<file path="src/rtl/serial_add_seq.sv">
// Sequencer for a downstream bit-serial adder: accepts an operand pair, pulses load,
// shifts WIDTH cycles, captures the sum and holds it until the consumer takes it.
module serial_add_seq #(
    parameter int unsigned WIDTH = 4
) (
    input  logic             clk,
    input  logic             reset,
    input  logic             in_valid,
    output logic             in_ready,
    input  logic [WIDTH-1:0] in_a,
    input  logic [WIDTH-1:0] in_b,
    output logic             add_load,
    output logic             add_shift,
    output logic [WIDTH-1:0] add_a,
    output logic [WIDTH-1:0] add_b,
    input  logic [WIDTH-1:0] add_sum,
    output logic             out_valid,
    input  logic             out_ready,
    output logic [WIDTH-1:0] out_sum,
    output logic [7:0]       done_cnt
);

    // Counter only needs to reach WIDTH-1; keep at least one bit for WIDTH=1.
    localparam int unsigned CntW = (WIDTH > 1) ? $clog2(WIDTH) : 1;
    localparam logic [CntW-1:0] CntLast = CntW'(WIDTH - 1);

    typedef enum logic [2:0] {
        StIdle,
        StLoad,
        StShift,
        StCapture,
        StHold
    } state_e;

    state_e          state_q, state_d;
    logic [CntW-1:0] cnt_q, cnt_d;
    logic [WIDTH-1:0] a_q, a_d;
    logic [WIDTH-1:0] b_q, b_d;
    logic [WIDTH-1:0] sum_q, sum_d;
    logic [7:0]       done_q, done_d;

    // State and datapath registers; reset aborts any operation in flight.
    always_ff @(posedge clk or negedge reset) begin
        if (!reset) begin
            state_q <= StIdle;
            cnt_q   <= '0;
            a_q     <= '0;
            b_q     <= '0;
            sum_q   <= '0;
            done_q  <= '0;
        end else begin
            state_q <= state_d;
            cnt_q   <= cnt_d;
            a_q     <= a_d;
            b_q     <= b_d;
            sum_q   <= sum_d;
            done_q  <= done_d;
        end
    end

    // Next-state, datapath updates and state-decoded strobes.
    always_comb begin
        state_d   = state_q;
        cnt_d     = cnt_q;
        a_d       = a_q;
        b_d       = b_q;
        sum_d     = sum_q;
        done_d    = done_q;
        in_ready  = 1'b0;
        add_load  = 1'b0;
        add_shift = 1'b0;
        out_valid = 1'b0;

        unique case (state_q)
            StIdle: begin
                in_ready = 1'b1;
                if (in_valid) begin
                    a_d     = in_a;
                    b_d     = in_b;
                    state_d = StLoad;
                end
            end
            StLoad: begin
                add_load = 1'b1;
                cnt_d    = '0;
                state_d  = StShift;
            end
            StShift: begin
                add_shift = 1'b1;
                if (cnt_q == CntLast) begin
                    cnt_d   = '0;
                    state_d = StCapture;
                end else begin
                    cnt_d = cnt_q + 1'b1;
                end
            end
            StCapture: begin
                // Adder has completed all WIDTH shifts; carry-out is not kept.
                sum_d   = add_sum;
                done_d  = done_q + 8'd1;
                state_d = StHold;
            end
            StHold: begin
                out_valid = 1'b1;
                if (out_ready) begin
                    state_d = StIdle;
                end
            end
            default: begin
                state_d = StIdle;
            end
        endcase
    end

    assign add_a    = a_q;
    assign add_b    = b_q;
    assign out_sum  = sum_q;
    assign done_cnt = done_q;

endmodule

</file>
<file path="config.mk">
export PLATFORM = ihp-sg13g2
export DESIGN_NAME = serial_add_seq
export DESIGN_NICKNAME = d
export VERILOG_FILES = /design/src/rtl/serial_add_seq.sv
export SDC_FILE = /design/constraint.sdc
export NUM_CORES = 1
export LEC_CHECK = 0
export ABC_AREA = 1
export BUFFER_PORTS_ARGS = -buffer_cell sg13g2_buf_4
export CAP_MARGIN = 20
export CORE_MARGIN = 22
export CORE_UTILIZATION = 46
export CTS_BUF_LIST = sg13g2_buf_4 sg13g2_buf_8
export DETAILED_ROUTE_END_ITERATION = 10
export PLACE_DENSITY = 0.9
export SETUP_SLACK_MARGIN = 0.2
export SYNTH_ARGS = -nofsm -noshare
export SYNTH_HDL_FRONTEND = slang
export SYNTH_SLANG_ARGS = --single-unit
</file>
<file path="constraint.sdc">
create_clock -name clk -period 0.8 [get_ports clk]
set_input_delay 0.2 -clock clk [delete_from_list [all_inputs] [get_ports clk]]
set_output_delay 0.2 -clock clk [all_outputs]
set_load 0.01 [all_outputs]
</file>
== Word-level counts from Yosys, hierarchy flattened ==
Cells that the tools add are included.
Cells by class
  add/subtract/negate cells: 2
  multipliers: 0
  div/mod/pow operators: 0
  $lt $le $gt $ge: 0
  eq/ne operators: 8
  shift-type cells: 0
  mux-type cells: 10
  bitwise operators: 0
  reduce and logical (&&, ||, !) cells: 4
Operators by type and width (count)
  $pmux W3 S5: 1
  $mux W3: 3
  $add A8 B1 Y8 const B: 1
  $eq A3 B2 Y1 const B: 2
  $ne A2 B2 Y1 const B: 3
  $mux W1: 4
  $pmux W2 S2: 1
  $eq A3 B1 Y1 const B: 1
  $eq A3 B3 Y1 const B: 1
  $logic_not A3 Y1: 1
  $reduce_and A3 Y1: 1
  $add A2 B1 Y2 const B: 1
  $eq A2 B2 Y1 const B: 1
  $mux W2: 1
  $reduce_and A2 Y1: 1
  $reduce_bool A2 Y1: 1
Storage, ports and cells
  bits in registers: 25
  bits in latches: 0
  memory bits (writable): 0
  ROM bits: 0
  input bits: 16
  output and inout port bits: 24
  memories kept: 0

== Longest topological paths before layout ==
Gate-level depths: netlist of run 1.
  depth after elaboration: 3
  mapped depth: 6
  gate-level depth less buffers: 5

== Worst setup path after synthesis of run 1 ==
OpenSTA, ideal clock, no wires.
  kind: flip-flop to flip-flop
  start point: register state_q[2]
  end point: register done_q[6], in the netlist done_cnt[6]
  library setup time: 0.123 ns
  arrival: 0.735 ns
  data required time: 0.677 ns
  setup slack: -0.058 ns
  stages on the path, launching flop included: 7
  period minus slack after synthesis: 0.858 ns
  cells stage by stage: dfrbpq_1 -> inv_4 -> nand3_1 -> buf_4 -> nor2_2 -> nand4_1 -> xnor2_1
Between the ends
  cells in the longest elaborated chain, start to end: 1
Ends and longest elaborated chain
  start, declared: line 35  | state_e state_q, state_d;
  start signal, assigned: line 45  | state_q <= StIdle;
  start signal, assigned: line 52  | state_q <= state_d;
  $eq A3 B2 Y1: line 74  | unique case (state_q)
  end signal, assigned: line 57  | done_q <= done_d;
  end, declared: line 40  | logic [7:0] done_q, done_d;
No other way between the ends.
A chain may end at the register's enable or synchronous reset.

== Worst setup path in the final report of run 1 ==
  start point: register state_q[0]
  end point: register done_q[5], in the netlist done_cnt[5]
Same word-level chain as after synthesis.

==> flow_summary.toml, run 1 <==
[flow_run]
drv_cap = 0

[clocking]
root_buffer = "buf_4"
cts_tree = "built"
cts.clk_slew.worst_paths_ns = 0.05
clk_latency_ns = 0.20
tritoncts.num_buffers = 5
cts_hold_buf = 0
numClockSinks = 25
cts.htree.levels = 2
cts.path.max_buffers = 2

[die]
coreArea_um2 = 3832
start_util_pct = 48.53
top_level_ports = 40
die_h_um = 107.6
die_w_um = 107.6
dieArea_um2 = 11570
well_tap_count = 0
row_count = 16

[logic_synthesis]
ys.flop_type = "dfrbpq_1"
netlist_instances = 80
synth_warnings = 1
synth_nets = 96
yosysTopAreaCell = "dfrbpq_1"
synthTopCellsByArea = "dfrbpq_1, mux2_1, mux2_2"
avgSynthCellArea_um2 = 23.25
synth_top_area_share_pct = 65.85
synth-seq-area-share_pct = 65.85
syn-cell-area_um2 = 1860
synth_cell_type_count = 21
synth_seq_cells = 25

[critical_path]
arrival_ns = 1.16
rr_endpoint = "done_cnt[5]"
rr_startpoint = "state_q[0]"
crit_type = "reg2reg"
crit_path_start_kind = "flip-flop"
crit_path_end_kind = "flip-flop"
r2r_setup_slack_ns = -0.30
cp.required_ns = 0.86
r2r_cells = 6
path_max_fanout = 4

[global_route]
grt_overflow_total = 0
gr-usage-all-layers_pct = 6.826
grt_pass1_vias = 1029
grt_max_degree = 9
antenna_found_initial = 0
grt_pass1_wl_mm = 7.927

[finish]
final_common_cell = "buf_1"
areaGrowthSynthToFinish_pct = 77.17
final_core_util_pct = 85.98
finish.instance_area_um2 = 3295
finalNetCount = 193
final_cell_mix = "buf_1, buf_4, buf_8"
drive_gt1_share_pct = 57.30
n_antenna_cell = 0
final_cells = 178

[hold_path]
hold_class = "in2reg"
min-delay-start = "in_a[2]"
whs_path_depth = 2
holdPathEnd = "add_a[2]"

[timing]
rsz0062_at_grt = "yes"
setup_slack_ns = -0.2993
clock_skew_ns = 0.004274
final-hold-violation-count = 0
worst-slew-pin-transition_ns = 0.2099
drv_fanout = 0
setup_viol = 29
max-slew-margin-rel_pct = 91.63
min_period_ns = 1.099
fmax_mhz = 909.7
tns_ns = -5.854
holdWs_ns = 0.2045
drv_slew = 0
period_share_pct = 137.4

[power_and_ir_drop]
vdd_drop_max_v = 0.01467
p_per_area_nw_per_um2 = 1933
p_leak_nw = 79.03

[route]
drt_iter0_markers = 149
detail-route-antenna-nets = 0
first_pass_iters = 4
vias_per_cell = 6.275
route.detailed.drc = 0
vias = 1117
wl_mm = 6.783
routedWlPerCell_um = 38.11

[placement]
postPlaceCellArea_um2 = 2549
routabilityCongestion = 0.4828
place_inst = 133
io_buffers = 39
dpl.hpwl_mm = 3.167

[run_status]
status = "finished with violations"
violations = "setup timing"
## power by group
group          switching, mW  internal (mW)  total, mW
Sequential             0.316           2.49       2.80
Combinational           1.17           1.86       3.03
Clock                  0.296          0.243      0.539
## final cells by class
cell class                      instances  area (µm²)
Multi-Input combinational cell         46       631.4
Clock buffer                            5       72.58
Clock inverter                          3       16.33
Sequential cell                        25        1259
Inverter                                8       50.80
Timing Repair Buffer                   91        1265
Fill cell                             100       537.1
## synth_stat cells (2+ instances only)
cell type / number
nand2b_1: 2
nand2_1: 4
mux2_2: 4
nand4_1: 2
nand3_1: 3
xnor2_1: 4
dfrbpq_1: 25
nor2_1: 2
xor2_1: 2
inv_1: 7
mux2_1: 8
nor3_1: 5
a21oi_1: 2
nor2b_1: 2
o21ai_1: 2
## per-layer routing
| layer | GRT usage, % | vias up | routed length, µm |
|---|---|---|---|
| Metal1 | - | 483 | - |
| Metal2 | 18.99 | 552 | 3374 |
| Metal3 | 9.490 | 82 | 2751 |
| Metal4 | 0.1313 | 0 | 657 |
| Metal5 | 0 | - | 0 |
## logic make-up after synthesis
kind of cell	Yosys count	share of synthesized area [%]
flip-flops	25	65.85
AND/OR/NAND/NOR	23	11.41
multiplexers	12	12.10
buffers and inverters	9	3.415
XOR/XNOR	6	4.683
AO/OA/AOI/OAI	5	2.535
## worst max path at each step
stage / to / depth (start not counted) / slack (ns) / from
final: done_cnt[5] / 6 / -0.30 / state_q[0]
after detailed placement: done_cnt[2] / 5 / -0.1 / state_q[1]
after global routing: done_cnt[5] / 6 / -0.38 / state_q[0]
after floorplan: done_cnt[6] / 6 / -0.03 / state_q[2]
after global placement: done_cnt[2] / 5 / -0.04 / state_q[1]
after CTS: in_ready / 4 / -0.17 / state_q[0]
## sequential cells by signal, indices dropped and copies added (netlist names)
register  flops
out_sum       4
add_b         4
cnt_q         2
state_q       3
done_cnt      8
add_a         4
## repair_timing
action / in CTS / in global routing
hold endpoints to repair: 0 / 0
pin swaps: 6 / 6
endpoints found under the setup margin: 49 / 49
cloned: 0 / 0
setup buffers: 27 / 10
resized for setup: 52 / 11
## critical path, cell delays in order (launching register included)
cell and delay, ns:
dfrbpq_2 0.21, buf_1 0.08, nand3_1 0.18, buf_1 0.14, nor3_2 0.14, a21oi_2 0.11, nor2b_1 0.09
## per-stage QoR
step                power, mW  worst slack [ns]
floorplan               3.360          -0.03284
global placement        4.285          -0.03852
detailed placement      4.366          -0.09982
CTS                     5.809           -0.1683
global route            6.610           -0.3761
finish                  6.369           -0.2993
Note: power is estimated with default switching activity, not from simulation.
==> run 2, diff against run 1 <==
Settings changed: CELL_PAD_IN_SITES_DETAIL_PLACEMENT from default to 1, CELL_PAD_IN_SITES_GLOBAL_PLACEMENT from default to 1, CORE_UTILIZATION 46 to 37, CTS_CLUSTER_SIZE from default to 7, PLACE_DENSITY 0.9 to 0.89.
==> run 2 against run 1 <==
  * The run still ends with setup timing unresolved
  * Via count fell by 3.8%
  * Clock skew grew 0.0011 ns
  * Global-route usage down 0.90 points
  * Die area grew 14%
  * Worst hold slack got worse by 0.012 ns
  * Final area grew 3.2%
  * Non-clock buffer count is 6 higher
  * Critical endpoint is now add_shift
  * Largest power group unchanged
  * Highest routed layer unchanged
==> flow_summary.toml, run 2 (synthesis gave the netlist of run 1 again) <==
[run_status]
status = "finished with violations"
violations = "setup timing"

[global_route]
gr-usage-all-layers_pct = 5.923
antenna_found_initial = 0
grt_pass1_vias = 1024
grt_overflow_total = 0
grt_max_degree = 9
grt_pass1_wl_mm = 7.848

[timing]
period_share_pct = 125.5
min_period_ns = 1.004
holdWs_ns = 0.1928
clock_skew_ns = 0.005343
rsz0062_at_grt = "yes"
tns_ns = -4.728
setup_viol = 28
fmax_mhz = 996.4
final-hold-violation-count = 0
drv_slew = 0
drv_fanout = 0
worst-slew-pin-transition_ns = 0.2114
setup_slack_ns = -0.2036
max-slew-margin-rel_pct = 91.57

[critical_path]
path_max_fanout = 4
rr_endpoint = "done_cnt[6]"
rr_startpoint = "state_q[1]"
cp.required_ns = 0.60
crit_type = "reg2out"
startpoint = "state_q[2]"
crit_path_end_kind = "primary output"
arrival_ns = 0.80
r2r_cells = 5
r2r_setup_slack_ns = -0.20
crit_path_start_kind = "flip-flop"

[route]
vias_per_cell = 5.837
first_pass_iters = 4
wl_mm = 6.700
vias = 1074
routedWlPerCell_um = 36.41
route.detailed.drc = 0
detail-route-antenna-nets = 0
drt_iter0_markers = 88

[finish]
largest_reg_flops = 8
finalNetCount = 199
finish.instance_area_um2 = 3402
final_cells = 184
n_antenna_cell = 0
drive_gt1_share_pct = 57.61
final_cell_mix = "buf_1, buf_8, buf_4"
areaGrowthSynthToFinish_pct = 82.93
final_common_cell = "buf_1"
final_core_util_pct = 70.86

[die]
die_h_um = 114.9
well_tap_count = 0
row_count = 18
top_level_ports = 40
coreArea_um2 = 4801
die_w_um = 114.9
start_util_pct = 38.74
dieArea_um2 = 13200

[clocking]
cts_tree = "built"
tritoncts.num_buffers = 5
cts.htree.levels = 2
clk_latency_ns = 0.20
root_buffer = "buf_4"
cts.clk_slew.worst_paths_ns = 0.05
numClockSinks = 25
cts.path.max_buffers = 2

[placement]
postPlaceCellArea_um2 = 2580
dpl.hpwl_mm = 3.539
pre_cts_ws_ns = -0.08787
place_inst = 135
io_buffers = 39
routabilityCongestion = 0.5230

[power_and_ir_drop]
p_per_area_nw_per_um2 = 1938
p_leak_nw = 108.4
vdd_drop_max_v = 0.01130
p_total_mw = 6.592

[hold_path]
hold_class = "in2reg"
min-delay-start = "in_b[2]"
holdPathEnd = "add_b[2]"
whs_path_depth = 2

[flow_run]
drv_cap = 0
-- run 2: cell type report --
| cell class | instances | area [µm²] |
|---|---|---|
| sequential | 25 | 1265 |
| inverter | 8 | 61.69 |
| fill | 265 | 1399 |
| clock inverter | 3 | 16.33 |
| timing repair buffer | 97 | 1355 |
| multi-input combinational | 46 | 631.4 |
| clock buffer | 5 | 72.58 |
-- run 2: worst max-delay path, stage by stage (launching register included) --
cell	delay (ns)
dfrbpq_2	0.22
buf_8	0.09
nor3_2	0.09
buf_2	0.11
buf_4	0.10
-- run 2: worst max path at each step --
stage	endpoint	cells past startpoint	slack, ns
3_3_place_gp	done_cnt[5]	5	-0.04
2_1_floorplan	done_cnt[6]	6	-0.03
5_1_grt	done_cnt[7]	5	-0.29
4_1_cts	in_ready	4	-0.19
3_5_place_dp	done_cnt[6]	5	-0.09
6_report	add_shift	4	-0.20
-- run 2: power breakdown --
part,total (mW),internal (mW),switching [mW]
clock,0.543,0.243,0.300
combinational,3.22,2.04,1.18
sequential,2.83,2.50,0.326
total,6.59,4.79,1.81
-- run 2: layer usage --
layer | share of wire, % | vias up | wire length, µm | track usage [%]
Metal1 | - | 499 | - | -
Metal2 | 60 | 535 | 3987 | 17.26
Metal3 | 35 | 40 | 2313 | 7.718
Metal4 | 6.0 | 0 | 400 | 0
Metal5 | 0 | - | 0 | 0
-- run 2: timing repair --
action / 4_1_cts / 5_1_grt
setup buffers: 28 / 13
hold buffers: 0 / 0
endpoints found under the setup margin: 49 / 49
resized for setup: 59 / 17
pin swaps: 7 / 9
==> run 3, diff against run 2 <==
Settings changed: PLACE_DENSITY 0.89 to default, PLACE_DENSITY_LB_ADDON from default to 0.1.
==> run 3 against run 2 <==
  * Combinational power decreased by 11%
  * Via count fell by 11%
  * The flow still finishes with violations (setup timing)
  * Register-to-register slack about the same
==> flow_summary.toml, run 3 (synthesis gave the netlist of run 1 again) <==
[run_status]
status = "finished with violations"
violations = "setup timing"

[global_route]
grt_overflow_total = 0
antenna_found_initial = 0
gr-usage-all-layers_pct = 5.422
grt_max_degree = 9
grt_pass1_vias = 1048
grt_pass1_wl_mm = 7.344

[die]
coreArea_um2 = 4801
row_count = 18
start_util_pct = 38.74
die_h_um = 114.9
dieArea_um2 = 13200
die_w_um = 114.9
well_tap_count = 0
top_level_ports = 40

[hold_path]
hold_class = "in2reg"
whs_path_depth = 2
min-delay-start = "in_a[1]"
holdPathEnd = "add_a[1]"

[power_and_ir_drop]
p_per_area_nw_per_um2 = 1856
vdd_drop_max_v = 0.02587
p_leak_nw = 109.7

[route]
wl_metal3_mm = 1.924
vias_per_cell = 5.260
metal2Wirelength_mm = 3.228
metal4_length_um = 13
first_pass_iters = 3
vias = 952
drt_iter0_markers = 42
detail-route-antenna-nets = 0
wl_mm = 5.166
route.detailed.drc = 0
routedWlPerCell_um = 28.54

[critical_path]
crit_type = "reg2reg"
cp.required_ns = 0.88
crit_path_max_incr_delay_ns = 0.21
crit_path_end_kind = "flip-flop"
rr_endpoint = "done_cnt[6]"
path_max_fanout = 5
slowest_stage = "dfrbpq_2"
rr_startpoint = "state_q[1]"
r2r_setup_slack_ns = -0.21
arrival_ns = 1.08
crit_chain = "buf_1, nand3_1, nor2_2, nand4_1, xnor2_1"
r2r_cells = 5
crit_path_start_kind = "flip-flop"

[finish]
final_cells = 181
final_common_cell = "buf_1"
drive_gt1_share_pct = 57.46
areaGrowthSynthToFinish_pct = 79.22
n_antenna_cell = 0
final_cell_mix = "buf_1, buf_8, buf_4"
fillers = 281
finalNetCount = 196
multi_input_comb_area_um2 = 633.2
regArea_um2 = 1263
largest_reg_flops = 8

[timing]
drv_slew = 0
fmax_mhz = 992.4
setup_viol = 26
drv_fanout = 0
holdWs_ns = 0.1903
max-slew-margin-rel_pct = 93.16
min_period_ns = 1.008
worst-slew-pin-transition_ns = 0.1715
setup_slack_ns = -0.2076
period_share_pct = 126.0
clock_skew_ns = 0.004723
rsz0062_at_grt = "yes"
final-hold-violation-count = 0

[clocking]
numClockSinks = 25
cts.clk_slew.worst_paths_ns = 0.05
clk_latency_ns = 0.20
cts.path.max_buffers = 2
cts_tree = "built"
tritoncts.num_buffers = 5
root_buffer = "buf_4"
cts.htree.levels = 2

[placement]
place_inst = 138
dpl.hpwl_mm = 3.261
pre_cts_ws_ns = -0.08714
routabilityCongestion = 0.5089
io_buffers = 39

[flow_run]
drv_cap = 0
[run 3: power breakdown]
part / switching (mW) / internal (mW)
registers: 0.283 / 2.50
clock network: 0.290 / 0.243
logic: 0.953 / 1.92
total: 1.53 / 4.66
[run 3: worst max path at each step]
stage,from,to,slack (ns),depth (start not counted)
2_1_floorplan,state_q[2],done_cnt[6],-0.03,6
3_3_place_gp,state_q[1],done_cnt[7],-0.04,4
3_5_place_dp,state_q[1],done_cnt[2],-0.09,5
4_1_cts,state_q[2],in_ready,-0.19,4
5_1_grt,state_q[1],done_cnt[6],-0.27,5
6_report,state_q[1],done_cnt[6],-0.21,5
[run 3: area by class of cell]
type	instances	share of cell area [%]
Timing Repair Buffer	94	38.87
Sequential cell	25	37.89
Multi-Input combinational cell	46	19.00
Clock buffer	5	2.177
Inverter	8	1.579
Clock inverter	3	0.4899
[run 3: routing by layer]
| layer | part of all wire [%] | GRT usage [%] | vias to the layer above |
|---|---|---|---|
| Metal1 | - | - | 490 |
| Metal2 | 62 | 15.49 | 456 |
| Metal3 | 37 | 7.296 | 6 |
| Metal4 | 0.25 | 0 | 0 |
| Metal5 | 0 | 0 | - |
[run 3: what timing repair did]
| item | CTS | global route |
|---|---|---|
| hold buffers | 0 | 0 |
| hold endpoints to repair | 0 | 0 |
| setup buffers | 30 | 5 |
| endpoints found under the setup margin | 49 | 49 |
| pin swaps | 5 | 5 |
| gates resized for setup | 57 | 15 |
[run 3: worst max-delay path: cells and delay by family (launching register included)]
kind                   cells  cell delay, ns
flip-flops                 1            0.21
XOR/XNOR                   1            0.14
buffers and inverters      1            0.08
AND/OR/NAND/NOR            3            0.46
[run 3: stage by stage]
| step | power [mW] | setup TNS, ns | utilization, % | instance area [µm²] |
|---|---|---|---|---|
| 4_1_cts | 5.852 | -2.727 | 66.36 | 3186 |
| 3_3_place_gp | 4.313 | -0.4665 | 53.82 | 2584 |
| 6_report | 6.187 | -3.672 | 69.43 | 3333 |
| 3_5_place_dp | 4.370 | -1.010 | 53.82 | 2584 |
| 2_1_floorplan | 3.360 | -0.05650 | - | 1865 |
| 5_1_grt | 6.489 | -5.483 | 69.43 | 3333 |
